**src/rtl/ps2_key_queue.sv**
```systemverilog
// ps2_key_queue: samples the translator's one-hot key byte, validates it,
// queues accepted keys in a small FIFO and serves data/status/commands on
// the PicoBlaze-style port bus.
// Optional interrupt state machine: define PS2_KEYQ_INTERRUPT_EN to build it;
// otherwise interrupt is tied low and software polls the status port.
module ps2_key_queue #(
    parameter int          DEPTH   = 4,
    parameter logic [7:0]  DATA_ID = 8'h03,
    parameter logic [7:0]  STAT_ID = 8'h02,
    parameter logic [7:0]  CMD_ID  = 8'h04
) (
    input  logic       clk,
    input  logic       RST,
    input  logic [7:0] key_dec,
    output logic       key_ack,
    input  logic [7:0] port_id,
    input  logic       read_strobe,
    input  logic       write_strobe,
    input  logic [7:0] out_port,
    output logic [7:0] in_port,
    output logic       interrupt,
    input  logic       interrupt_ack
);
    localparam int AW = (DEPTH > 1) ? $clog2(DEPTH) : 1;
    localparam int CW = AW + 1;

    logic [7:0]    key_q, key_d, key_p_q, key_p_d;
    logic          key_ack_q, key_ack_d;
    logic [7:0]    in_port_q, in_port_d;
    logic [AW-1:0] wr_ptr_q, wr_ptr_d, rd_ptr_q, rd_ptr_d;
    logic [CW-1:0] count_q, count_d;
    logic          ovf_q, ovf_d, inv_q, inv_d;
    logic [7:0]    mem_q [DEPTH];

    logic       ev, legal, flush, clr, empty, full, pop, pop_eff, push;
    logic       ovf_set, inv_set;
    logic [31:0] cnt32;
    logic [3:0] cnt4;
    logic [7:0] status, head;

    // Event detection, FIFO bookkeeping, sticky flags and the read-data mux
    always_comb begin
        key_d    = key_dec;
        key_p_d  = key_q;
        ev       = (key_q != 8'h00) && (key_q != key_p_q);
        legal    = (key_q[7:6] == 2'b00) && $onehot(key_q[5:0]);
        flush    = write_strobe && (port_id == CMD_ID) && out_port[0];
        clr      = write_strobe && (port_id == CMD_ID) && out_port[1];
        empty    = (count_q == '0);
        full     = (count_q == CW'(DEPTH));
        pop      = read_strobe && (port_id == DATA_ID) && !empty;
        // Pop on a full queue frees the slot for a same-cycle push; flush beats both
        push     = ev && legal && (!full || pop) && !flush;
        pop_eff  = pop && !flush;
        ovf_set  = ev && legal && full && !pop && !flush;
        inv_set  = ev && !legal;
        key_ack_d = ev;

        count_d  = count_q;
        wr_ptr_d = wr_ptr_q;
        rd_ptr_d = rd_ptr_q;
        if (flush) begin
            count_d  = '0;
            wr_ptr_d = '0;
            rd_ptr_d = '0;
        end else begin
            if (push)    wr_ptr_d = wr_ptr_q + AW'(1);
            if (pop_eff) rd_ptr_d = rd_ptr_q + AW'(1);
            case ({push, pop_eff})
                2'b10:   count_d = count_q + CW'(1);
                2'b01:   count_d = count_q - CW'(1);
                default: count_d = count_q;
            endcase
        end

        // A set in the same cycle as a clear wins
        ovf_d = (ovf_q & ~clr) | ovf_set;
        inv_d = (inv_q & ~clr) | inv_set;

        cnt32  = 32'(count_q);
        cnt4   = (cnt32 > 32'd15) ? 4'hF : cnt32[3:0];
        status = {ovf_q, inv_q, full, empty, cnt4};
        head   = mem_q[rd_ptr_q];

        if (port_id == DATA_ID)      in_port_d = empty ? 8'h00 : head;
        else if (port_id == STAT_ID) in_port_d = status;
        else                         in_port_d = 8'h00;
    end

    // Control/state registers, cleared by the asynchronous reset
    always_ff @(posedge clk or posedge RST) begin
        if (RST) begin
            key_q     <= 8'h00;
            key_p_q   <= 8'h00;
            key_ack_q <= 1'b0;
            in_port_q <= 8'h00;
            wr_ptr_q  <= '0;
            rd_ptr_q  <= '0;
            count_q   <= '0;
            ovf_q     <= 1'b0;
            inv_q     <= 1'b0;
        end else begin
            key_q     <= key_d;
            key_p_q   <= key_p_d;
            key_ack_q <= key_ack_d;
            in_port_q <= in_port_d;
            wr_ptr_q  <= wr_ptr_d;
            rd_ptr_q  <= rd_ptr_d;
            count_q   <= count_d;
            ovf_q     <= ovf_d;
            inv_q     <= inv_d;
        end
    end

    // FIFO storage; contents need no reset since count gates visibility
    always_ff @(posedge clk) begin
        if (push) mem_q[wr_ptr_q] <= key_q;
    end

    assign key_ack = key_ack_q;
    assign in_port = in_port_q;

`ifdef PS2_KEYQ_INTERRUPT_EN
    typedef enum logic [1:0] {S_IDLE, S_REQ, S_WAIT} irq_state_t;
    irq_state_t irq_state_q;
    logic       irq_q;

    // Interrupt FSM: request while keys are waiting, re-arm on drain or new key
    always_ff @(posedge clk or posedge RST) begin
        if (RST) begin
            irq_state_q <= S_IDLE;
            irq_q       <= 1'b0;
        end else if (flush) begin
            irq_state_q <= S_IDLE;
            irq_q       <= 1'b0;
        end else begin
            case (irq_state_q)
                S_IDLE: if (!empty) begin
                    irq_state_q <= S_REQ;
                    irq_q       <= 1'b1;
                end
                S_REQ: if (interrupt_ack) begin
                    irq_state_q <= S_WAIT;
                    irq_q       <= 1'b0;
                end
                S_WAIT: if (empty || push) begin
                    irq_state_q <= S_IDLE;
                    irq_q       <= 1'b0;
                end
                default: begin
                    irq_state_q <= S_IDLE;
                    irq_q       <= 1'b0;
                end
            endcase
        end
    end

    assign interrupt = irq_q;
`else
    logic unused_irq_ack;
    assign unused_irq_ack = interrupt_ack;
    assign interrupt      = 1'b0;
`endif
endmodule

```
**config.mk**
```make
export PLATFORM = asap7
export DESIGN_NAME = ps2_key_queue
export DESIGN_NICKNAME = d
export VERILOG_FILES = /design/src/rtl/ps2_key_queue.sv
export SDC_FILE = /design/constraint.sdc
export NUM_CORES = 1
export LEC_CHECK = 0
export BUFFER_PORTS_ARGS = -buffer_cell BUFx2_ASAP7_75t_R
export CAP_MARGIN = 0
export CORE_UTILIZATION = 43
export CORNER = BC
export DETAILED_ROUTE_END_ITERATION = 10
export SETUP_SLACK_MARGIN = 5.0
export SLEW_MARGIN = 30
export SYNTH_ARGS = -nofsm -noshare
export SYNTH_HDL_FRONTEND = slang
export SYNTH_SLANG_ARGS = --single-unit
```
**constraint.sdc**
```tcl
# times in ps, capacitances in fF
create_clock -name clk -period 278 [get_ports clk]
set_clock_uncertainty 10 [all_clocks]
set_input_delay 41.7 -clock clk [delete_from_list [all_inputs] [get_ports clk]]
set_output_delay 41.7 -clock clk [all_outputs]
set_load 1 [all_outputs]
```
==> impl_metrics.csv, run 1 <==
group,metric,value,unit
setup_path,start_kind,"flip-flop",
route,num_vias,2976,
setup_path,rr_endpoint,"wr_ptr_q[1]",
yosys,netlist_area,45.1,µm²
setup_path,crit_buf_inv,1,
setup_path,cpPeakStageDelay,65,ps
power_and_ir_drop,p_leak,30.7,nW
sta,final.setup.tns,0,ps
sta,setup_violations,0,
sta,fin_crit_sh,92.3,%
floorplan,num_rows,37,
yosys,ys_types,34,
route,viasPerCell,6.20,
setup_path,worstSetupPathType,"reg2reg",
final_layout,areaGrowthSynthToFinish,17.4,%
setup_path,cp-end-kind,"flip-flop",
yosys,ys_ff_latch,66,
place,place_congestion,0.525,
route,ant_nets,0,
floorplan,design.core.area,102,µm²
sta,post-route-min-period,257,ps
route,routed_wl,791,µm
floorplan,die_w,12.2,µm
yosys,postSynthAreaPerCell,0.142,µm²
global_route,first_global_vias,2827,
final_layout,antenna_cells,0,
floorplan,start_util,44.2,%
setup_path,crit_chain,"XNOR2x2 > AND4x1 > AOI22x1 > AND4x1 > BUFx6f > NAND2x1 > AND3x1",
floorplan,pin_count,39,
clocking,numCtsBuffers,9,
setup_path,cp.arrival,280,ps
power_and_ir_drop,p_per_area,15500,nW/µm²
global_route,track_usage,7.00,%
global_route,grt_pass1_wl,1.32,mm
worst_hold_path,worstHoldPathType,"in2async",
setup_path,critPathMostFrequentCell,"AND4x1",
sta,worst_pin_slew,98.9,ps
clocking,worstSkewPairLatency,47,ps
global_route,grt_max_degree,36,
setup_path,rrSetupSlack,21,ps
sta,rsz0062_at_grt,"false",
global_route,gr-total-overflow,0,
route,wl_per_cell,1.65,µm
place,io_buffers,30,
route,drtIter0Drc,136,
final_layout,nFillCells,571,
setup_path,r2r-start,"key_p_d[1]",
yosys,synthCells,318,
yosys,synth_warnings,1,
sta,hold_viol,0,
clocking,cts_tree,"built",
clocking,clkSlewWorstSetupHoldPaths,25,ps
setup_path,critPathRequiredTime,302,ps
place,dp_hpwl,578,µm
setup_path,r2r_cells,7,
setup_path,critPathTopFamily,"simple AND/OR/NAND/NOR gates",
job,drv_cap,0,
clocking,cts_resized,0,
route,firstDrtPassIters,4,
floorplan,die_y,12.2,µm
final_layout,drive_gt1_share,33.3,%
yosys,yosysSeqAreaShare,49.3,%
clocking,ctsHoldBuffers,16,
power_and_ir_drop,fin_total_pwr,818,µW
sta,maxSlewHeadroom,69.1,%
clocking,cts_buffer_depth,2,
setup_path,worst_path_max_delay_cell,"DFFASRHQNx1",
floorplan,dieArea,150,µm²
sta,clock.fmax,3.90,GHz
clocking,cts_root_buffer,"BUFx2",
run_status,outcome,"finished, final reports clean",
clocking,h-tree-depth,3,
final_layout,register_area,22.2,µm²
sta,slew_violations,0,
setup_path,crit_fanout,17,
power_and_ir_drop,ir_drop,4910,µV
route,drc_errors,0,
clocking,cts.sinks,66,
final_layout,multi_input_area,18.9,µm²
final_layout,final_nets,430,
clocking,cts_setup_buffers,0,
Yosys cell counts, drive strengths merged:
library cell	n	area, µm²
AND4	8	0.816
OAI22	2	0.292
XOR2	1	0.160
OR4	4	0.408
AO21	23	2.01
AO221	1	0.146
AND5	2	0.233
NOR2	12	1.05
INV	52	2.27
OA21	25	2.55
XNOR2	9	1.44
OR2	1	0.0875
DFFHQN	32	9.33
TIEHI	1	0.0437
OR3	1	0.0875
OA211	13	1.52
NAND2	31	2.77
BUF	18	1.60
OAI21	3	0.350
TIELO	1	0.0437
DFFASRHQN	34	12.9
AOI21	6	0.700
AND3	15	1.31
NAND3	3	0.744
AO22	3	0.394
AO32	2	0.233
NOR3	1	0.160
OR5	3	0.350
AOI22	1	0.146
AND2	10	0.933
cell families after synthesis:
logic type	synth area share, %
AND/OR/NAND/NOR	19.9
AO/OA/AOI/OAI	18.5
buffers and inverters	8.60
flip-flops	49.3
XOR/XNOR	3.56
other	0.194
worst register-to-register path: stages, from the launching register on:
cell and delay [ps]:
DFFASRHQNx1 65, XNOR2x2 28, AND4x1 26, AOI22x1 15, AND4x1 20, BUFx6f 19, NAND2x1 36, AND3x1 24
cell type report:
cell class / count / share of cell area [%]
tap: 74 / 4.08
timing repair buffer: 57 / 8.27
clock inverter: 1 / 0.138
tie: 35 / 2.89
sequential: 66 / 42.0
multi-input combinational: 180 / 35.7
clock buffer: 15 / 2.62
inverter: 52 / 4.30
placed cells by master (no fill, tap or decap), types with 8 or more instances in the layout:
master	instances
AND2x2	9
AND3x1	15
AND4x1	8
AO21x1	23
BUFx2	57
BUFx3	10
DFFASRHQNx1	34
DFFHQNx1	32
INVx1	52
NAND2x1	30
NOR2x1	12
OA211x2	13
OA21x2	25
TIEHIx1	34
XNOR2x2	9
where the power goes:
group,leakage (nW),switching [mW],internal [mW]
sequential,8.32,0.0319,0.356
combinational,21.3,0.104,0.0950
clock,1.02,0.127,0.104
sequential cells by signal, indices dropped and copies added, names as in the netlist:
signal / cells
mem_q: 32
count_q: 3
in_port: 8
key_p_d: 8
rd_ptr_q: 2
inv_q: 1
ovf_q: 1
key_p_q: 8
key_ack: 1
wr_ptr_q: 2
how the worst max path moves through the flow:
stage | from | endpoint | slack, ps | cells past startpoint
6_report | key_p_d[1] | wr_ptr_q[1] | 21 | 7
5_1_grt | key_p_d[1] | wr_ptr_q[1] | 12 | 7
4_1_cts | key_p_d[1] | mem_q[1][6] | 22 | 8
3_5_place_dp | port_id[5] | mem_q[2][1] | -6 | 9
3_3_place_gp | port_id[5] | mem_q[2][3] | -4 | 9
2_1_floorplan | port_id[5] | mem_q[0][3] | 12 | 9
stage by stage:
stage                     instance area (µm²)  setup WS [ps]  instances  util (%)  hold slack, ps
after floorplan                          46.5           12.1        351         -            21.7
after global placement                   50.3          -4.44        448      49.3            26.7
after detailed placement                 50.3          -5.54        448      49.3            26.6
after CTS                                52.9           21.5        480      51.9            1.43
after global routing                     52.9           12.1        480      51.9           0.737
final                                    52.9           21.4        480      51.9           0.864
layer usage:
metal	track usage (%)	wire, µm
M3	14.1	396
M4	2.06	51
M5	3.07	31
M7	0	0
M6	0	0
M2	15.1	312
No activity file was read; power rests on OpenSTA's default activity.
==> run 2, diff against run 1 <==
--- a/config.mk
+++ b/config.mk
@@ -7,7 +7,7 @@
 export LEC_CHECK = 0
 export BUFFER_PORTS_ARGS = -buffer_cell BUFx2_ASAP7_75t_R
 export CAP_MARGIN = 0
-export CORE_UTILIZATION = 43
+export CORE_UTILIZATION = 40
 export CORNER = BC
 export DETAILED_ROUTE_END_ITERATION = 10
 export SETUP_SLACK_MARGIN = 5.0
==> constraint.sdc (replaced) <==
# times in ps, capacitances in fF
create_clock -name clk -period 270 [get_ports clk]
set_clock_uncertainty 10 [all_clocks]
set_input_delay 40.5 -clock clk [delete_from_list [all_inputs] [get_ports clk]]
set_output_delay 40.5 -clock clk [all_outputs]
set_load 1 [all_outputs]
==> impl_metrics.csv, run 2 (synthesized netlist as in run 1, its figures left out) <==
group,metric,value,unit
run_status,outcome,"finished, final reports clean",
clocking,clkSlewWorstSetupHoldPaths,24,ps
place,place_congestion,0.531,
clocking,cts.sinks,66,
route,drtIter0Drc,119,
floorplan,num_rows,39,
sta,fin_crit_sh,95.9,%
clocking,cts_tree,"built",
route,wl_per_cell,1.58,µm
final_layout,final_nets,440,
global_route,gr-total-overflow,0,
power_and_ir_drop,fin_total_pwr,876,µW
route,viasPerCell,5.89,
clocking,cts_root_buffer,"BUFx2",
setup_path,r2r_cells,8,
power_and_ir_drop,p_clk_share,30.7,%
setup_path,start_kind,"flip-flop",
sta,post-route-min-period,259,ps
place,io_buffers,30,
floorplan,design.core.area,111,µm²
sta,worst_pin_slew,97.7,ps
global_route,grt_pass1_wl,1.25,mm
setup_path,cp-end-kind,"flip-flop",
sta,clock.fmax,3.86,GHz
sta,rsz0062_at_grt,"false",
setup_path,critPathRequiredTime,297,ps
floorplan,pin_count,39,
sta,maxSlewHeadroom,69.5,%
place,placed_cell_area,51.0,µm²
clocking,cts_buffer_depth,2,
worst_hold_path,worstHoldPathType,"in2async",
route,wl_m2,310,µm
floorplan,die_w,12.6,µm
final_layout,top_register,"mem_q",
route,drc_errors,0,
clocking,numCtsBuffers,9,
power_and_ir_drop,pwr-share-seq,45.4,%
final_layout,final_cell_mix,"BUFx2 (58), INVx1 (52), DFFASRHQNx1 (34), TIEHIx1 (34), DFFHQNx1 (32)",
global_route,grt_max_degree,24,
clocking,h-tree-depth,3,
final_layout,largest_register_ffs,32,
setup_path,crit_fanout,17,
final_layout,fin_util,48.6,%
route,firstDrtPassIters,4,
final_layout,final_common_cell,"BUFx2",
power_and_ir_drop,netSwitchingFraction,30.5,%
sta,finalHoldWorstSlack,2.01,ps
route,num_vias,2912,
clocking,worstSkewPairLatency,46,ps
power_and_ir_drop,p_int,609,µW
power_and_ir_drop,p_per_area,16200,nW/µm²
route,routed_wl,779,µm
route,wl_m3,391,µm
power_and_ir_drop,p_comb_share,23.9,%
route,ant_nets,0,
final_layout,drive_gt1_share,34.9,%
final_layout,final_cell_area,54.2,µm²
final_layout,areaGrowthSynthToFinish,20.2,%
setup_path,cp.arrival,286,ps
power_and_ir_drop,p_leak,31.9,nW
global_route,first_global_vias,2653,
job,drv_cap,0,
final_layout,fin_cells,494,
sta,setup_violations,0,
power_and_ir_drop,ir_drop,5680,µV
floorplan,die_y,12.6,µm
power_and_ir_drop,p_switching,267,µW
route,wl_m4,55,µm
sta,hold_viol,0,
clocking,cts_resized,0,
global_route,track_usage,6.15,%
floorplan,start_util,40.4,%
sta,slew_violations,0,
final_layout,antenna_cells,0,
setup_path,worstSetupPathType,"reg2reg",
place,dp.cells,459,
floorplan,dieArea,159,µm²
place,dp_hpwl,591,µm
run 2: power groups by stage:
stage	Clock [mW]	Sequential [mW]	Combinational [mW]
after CTS	0.271	0.399	0.207
after detailed placement	0	0.411	0.202
after global placement	0	0.411	0.201
after floorplan	0	0.403	0.176
final	0.269	0.398	0.209
after global routing	0.283	0.400	0.219
run 2: repair_timing:
item | CTS | global route
hold buffers | 16 | 0
endpoints found under the hold margin | 8 | 0
endpoints found under the setup margin | 0 | 6
setup buffers | 0 | 3
run 2: layer usage:
layer	part of all wire, %	track usage, %	vias up
M6	0	0	0
M3	50	12.0	112
M7	0	0	-
M4	7.1	2.00	29
M5	2.7	2.27	0
M2	40	13.9	1574
M1	-	-	1197
run 2: path summary, 6_finish.rpt:
| kind | from | end | slack, ps |
|---|---|---|---|
| worst max-delay path | key_p_d[5] | mem_q[2][4] | 11 |
| worst min-delay path | RST | key_p_q[5] | 2 |
| worst max register to register | key_p_d[5] | mem_q[2][4] | 11 |
| worst min register to register | mem_q[1][3] | mem_q[1][3] | 27 |
| max in group asynchronous | RST | in_port[0] | 182 |
| min in group clk | key_dec[3] | key_p_d[3] | 4 |
run 2: area by class of cell:
class                           count  area, µm²
Inverter                           52       2.27
Tap cell                           78       2.27
Clock buffer                       16       1.69
Multi-Input combinational cell    180       18.9
Tie cell                           35       1.53
Fill cell                         582       57.3
Timing Repair Buffer               67       5.31
Sequential cell                    66       22.2
run 2: critical path, cell delays in order (launching register included):
cell         delay, ps
DFFASRHQNx1         58
AND3x1              23
AND5x1              31
AOI22x1             15
AND4x1              19
BUFx6f              17
NAND3x2             30
BUFx3               22
OA21x2              15
run 2: metrics by stage:
| step | setup slack [ps] | setup TNS (ps) |
|---|---|---|
| final | 11.1 | 0 |
| after global routing | 6.19 | 0 |
| after CTS | 11.5 | 0 |
| after detailed placement | -10.5 | -196 |
| after global placement | -9.60 | -174 |
| after floorplan | 5.28 | 0 |
==> run 3, diff against run 2 <==
--- a/config.mk
+++ b/config.mk
@@ -10,6 +10,7 @@
 export CORE_UTILIZATION = 40
 export CORNER = BC
 export DETAILED_ROUTE_END_ITERATION = 10
+export PLACE_DENSITY_LB_ADDON = 0.05
 export SETUP_SLACK_MARGIN = 5.0
 export SLEW_MARGIN = 30
 export SYNTH_ARGS = -nofsm -noshare
==> constraint.sdc (replaced) <==
# times in ps, capacitances in fF
create_clock -name clk -period 220 [get_ports clk]
set_clock_uncertainty 10 [all_clocks]
set_input_delay 33 -clock clk [delete_from_list [all_inputs] [get_ports clk]]
set_output_delay 33 -clock clk [all_outputs]
set_load 1 [all_outputs]
==> impl_metrics.csv, run 3 (synthesized netlist as in run 1, its figures left out) <==
group,metric,value,unit
run_status,outcome,"finished, violations left",
run_status,violations,"negative setup slack",
sta,finalHoldWorstSlack,7.98,ps
route,wl_m3,413,µm
final_layout,largest_register_ffs,32,
route,drtIter0Drc,76,
setup_path,cp.arrival,274,ps
floorplan,dieArea,159,µm²
route,wl_per_cell,1.58,µm
final_layout,drive_gt1_share,40.9,%
floorplan,pin_count,39,
setup_path,r2r-start,"key_p_d[5]",
global_route,grt_pass1_wl,1.33,mm
final_layout,areaGrowthSynthToFinish,28.6,%
sta,post-route-min-period,247,ps
sta,maxSlewHeadroom,75.3,%
sta,fin_crit_sh,112,%
final_layout,final_cell_area,58.0,µm²
setup_path,crit_chain,"BUFx3 > AND3x1 > OA211x2 > OA21x2 > AND4x2 > BUFx6f > AND2x4 > NAND2x2 > AOI21x1",
clocking,cts_root_buffer,"BUFx2",
global_route,first_global_vias,2876,
final_layout,final_nets,474,
route,viasPerCell,5.80,
power_and_ir_drop,p_comb_share,26.6,%
clocking,cts_buffer_depth,2,
clocking,numCtsBuffers,9,
sta,worst_pin_slew,78.9,ps
route,routed_wl,836,µm
setup_path,rr_endpoint,"mem_q[1][1]",
setup_path,rrSetupSlack,-27,ps
final_layout,final_cell_mix,"BUFx2 (66), INVx1 (51), BUFx3 (37)",
place,dp_hpwl,607,µm
final_layout,final_common_cell,"BUFx2",
place,placed_cell_area,53.0,µm²
final_layout,fin_cells,528,
power_and_ir_drop,ir_drop,9360,µV
route,drc_errors,0,
place,dp.cells,480,
sta,final.setup.tns,-785,ps
floorplan,die_w,12.6,µm
place,io_buffers,30,
power_and_ir_drop,p_clk_share,31.6,%
power_and_ir_drop,p_switching,357,µW
global_route,track_usage,6.63,%
worst_hold_path,hold_depth,4,
setup_path,cp-end-kind,"flip-flop",
clocking,cts.sinks,66,
clocking,h-tree-depth,3,
route,num_vias,3063,
floorplan,die_y,12.6,µm
route,firstDrtPassIters,4,
worst_hold_path,hold_end,"key_p_d[5]",
power_and_ir_drop,netSwitchingFraction,30.9,%
final_layout,antenna_cells,0,
clocking,cts_tree,"built",
place,place_congestion,0.522,
global_route,grt_max_degree,36,
power_and_ir_drop,p_leak,35.8,nW
floorplan,start_util,40.4,%
sta,setup_violations,37,
setup_path,worstSetupPathType,"reg2reg",
clocking,worstSkewPairLatency,47,ps
global_route,gr-total-overflow,0,
sta,rsz0062_at_grt,"true",
route,wl_m2,354,µm
setup_path,critPathRequiredTime,247,ps
sta,finalWorstSetupSlack,-26.8,ps
sta,clock.fmax,4.05,GHz
worst_hold_path,worstHoldPathType,"in2reg",
setup_path,cpPeakStageDelay,53,ps
setup_path,start_kind,"flip-flop",
power_and_ir_drop,p_int,800,µW
setup_path,r2r_cells,9,
setup_path,crit_fanout,8,
power_and_ir_drop,p_per_area,20000,nW/µm²
sta,slew_violations,0,
job,drv_cap,0,
route,wl_m4,36,µm
worst_hold_path,hold_start,"key_dec[5]",
setup_path,worst_path_max_delay_cell,"DFFASRHQNx1",
floorplan,num_rows,39,
sta,hold_viol,0,
route,ant_nets,0,
power_and_ir_drop,pwr-share-seq,41.9,%
clocking,clkSlewWorstSetupHoldPaths,25,ps
final_layout,top_register,"mem_q",
floorplan,design.core.area,111,µm²
[run 3: changes by cell type in the layout (fill, tap and decap cells not counted), moves of 3 or more]
cell / previous run / this run
BUFx6f: 2 / 6
BUFx3: 19 / 37
AND3x1: 15 / 12
BUFx2: 58 / 66
[run 3: worst max path at each step]
stage	slack (ps)	from	end
after floorplan	-33	count_q[2]	mem_q[0][3]
after global placement	-31	port_id[5]	mem_q[0][0]
after detailed placement	-32	port_id[5]	mem_q[2][4]
after CTS	-26	key_p_d[5]	mem_q[2][4]
after global routing	-36	key_p_d[5]	mem_q[2][0]
final	-27	key_p_d[5]	mem_q[1][1]
[run 3: power by group through the flow]
| stage | Sequential [mW] | Clock, mW | Combinational [mW] |
|---|---|---|---|
| 2_1_floorplan | 0.494 | 0 | 0.219 |
| 3_3_place_gp | 0.498 | 0 | 0.290 |
| 3_5_place_dp | 0.498 | 0 | 0.290 |
| 4_1_cts | 0.483 | 0.370 | 0.301 |
| 5_1_grt | 0.488 | 0.384 | 0.322 |
| 6_report | 0.484 | 0.365 | 0.307 |
[run 3: per-layer routing]
layer	up-vias	share of wire, %	track usage, %
M4	40	4.3	2.15
M5	0	3.7	2.91
M1	1268	-	-
M6	0	0	0
M2	1670	42	14.8
M7	-	0	0
M3	85	49	12.8
[run 3: cell type report]
class / count / area [µm²]
fillers: 611 / 53.5
flip-flops and latches: 66 / 22.2
multi-input cells: 182 / 19.5
repair buffers: 99 / 8.19
inverters: 52 / 2.32
well taps: 78 / 2.27
clock buffers: 14 / 1.75
tie cells: 35 / 1.53
clock inverters: 2 / 0.146
[run 3: repair_timing]
action	4_1_cts	5_1_grt
setup endpoints to repair	38	38
resized for setup	1	12
gates cloned	0	3
setup buffers	0	3
hold buffers	25	1
hold endpoints to repair	28	2
pin swaps	4	6
[run 3: worst max-delay path: cells and delay by family, from the launching register on]
kind / cells / cell delay [ps]
AND/OR/NAND/NOR: 4 / 83
AO/OA/AOI/OAI: 3 / 51
buffers and inverters: 2 / 37
flip-flops: 1 / 53
[run 3: stage by stage]
stage | total power [mW] | utilization, % | setup slack, ps
floorplan | 0.712 | - | -32.7
global placement | 0.788 | 47.6 | -30.8
global route | 1.19 | 52.0 | -35.8
detailed placement | 0.788 | 47.6 | -31.6
CTS | 1.15 | 50.9 | -26.2
finish | 1.16 | 52.0 | -26.8
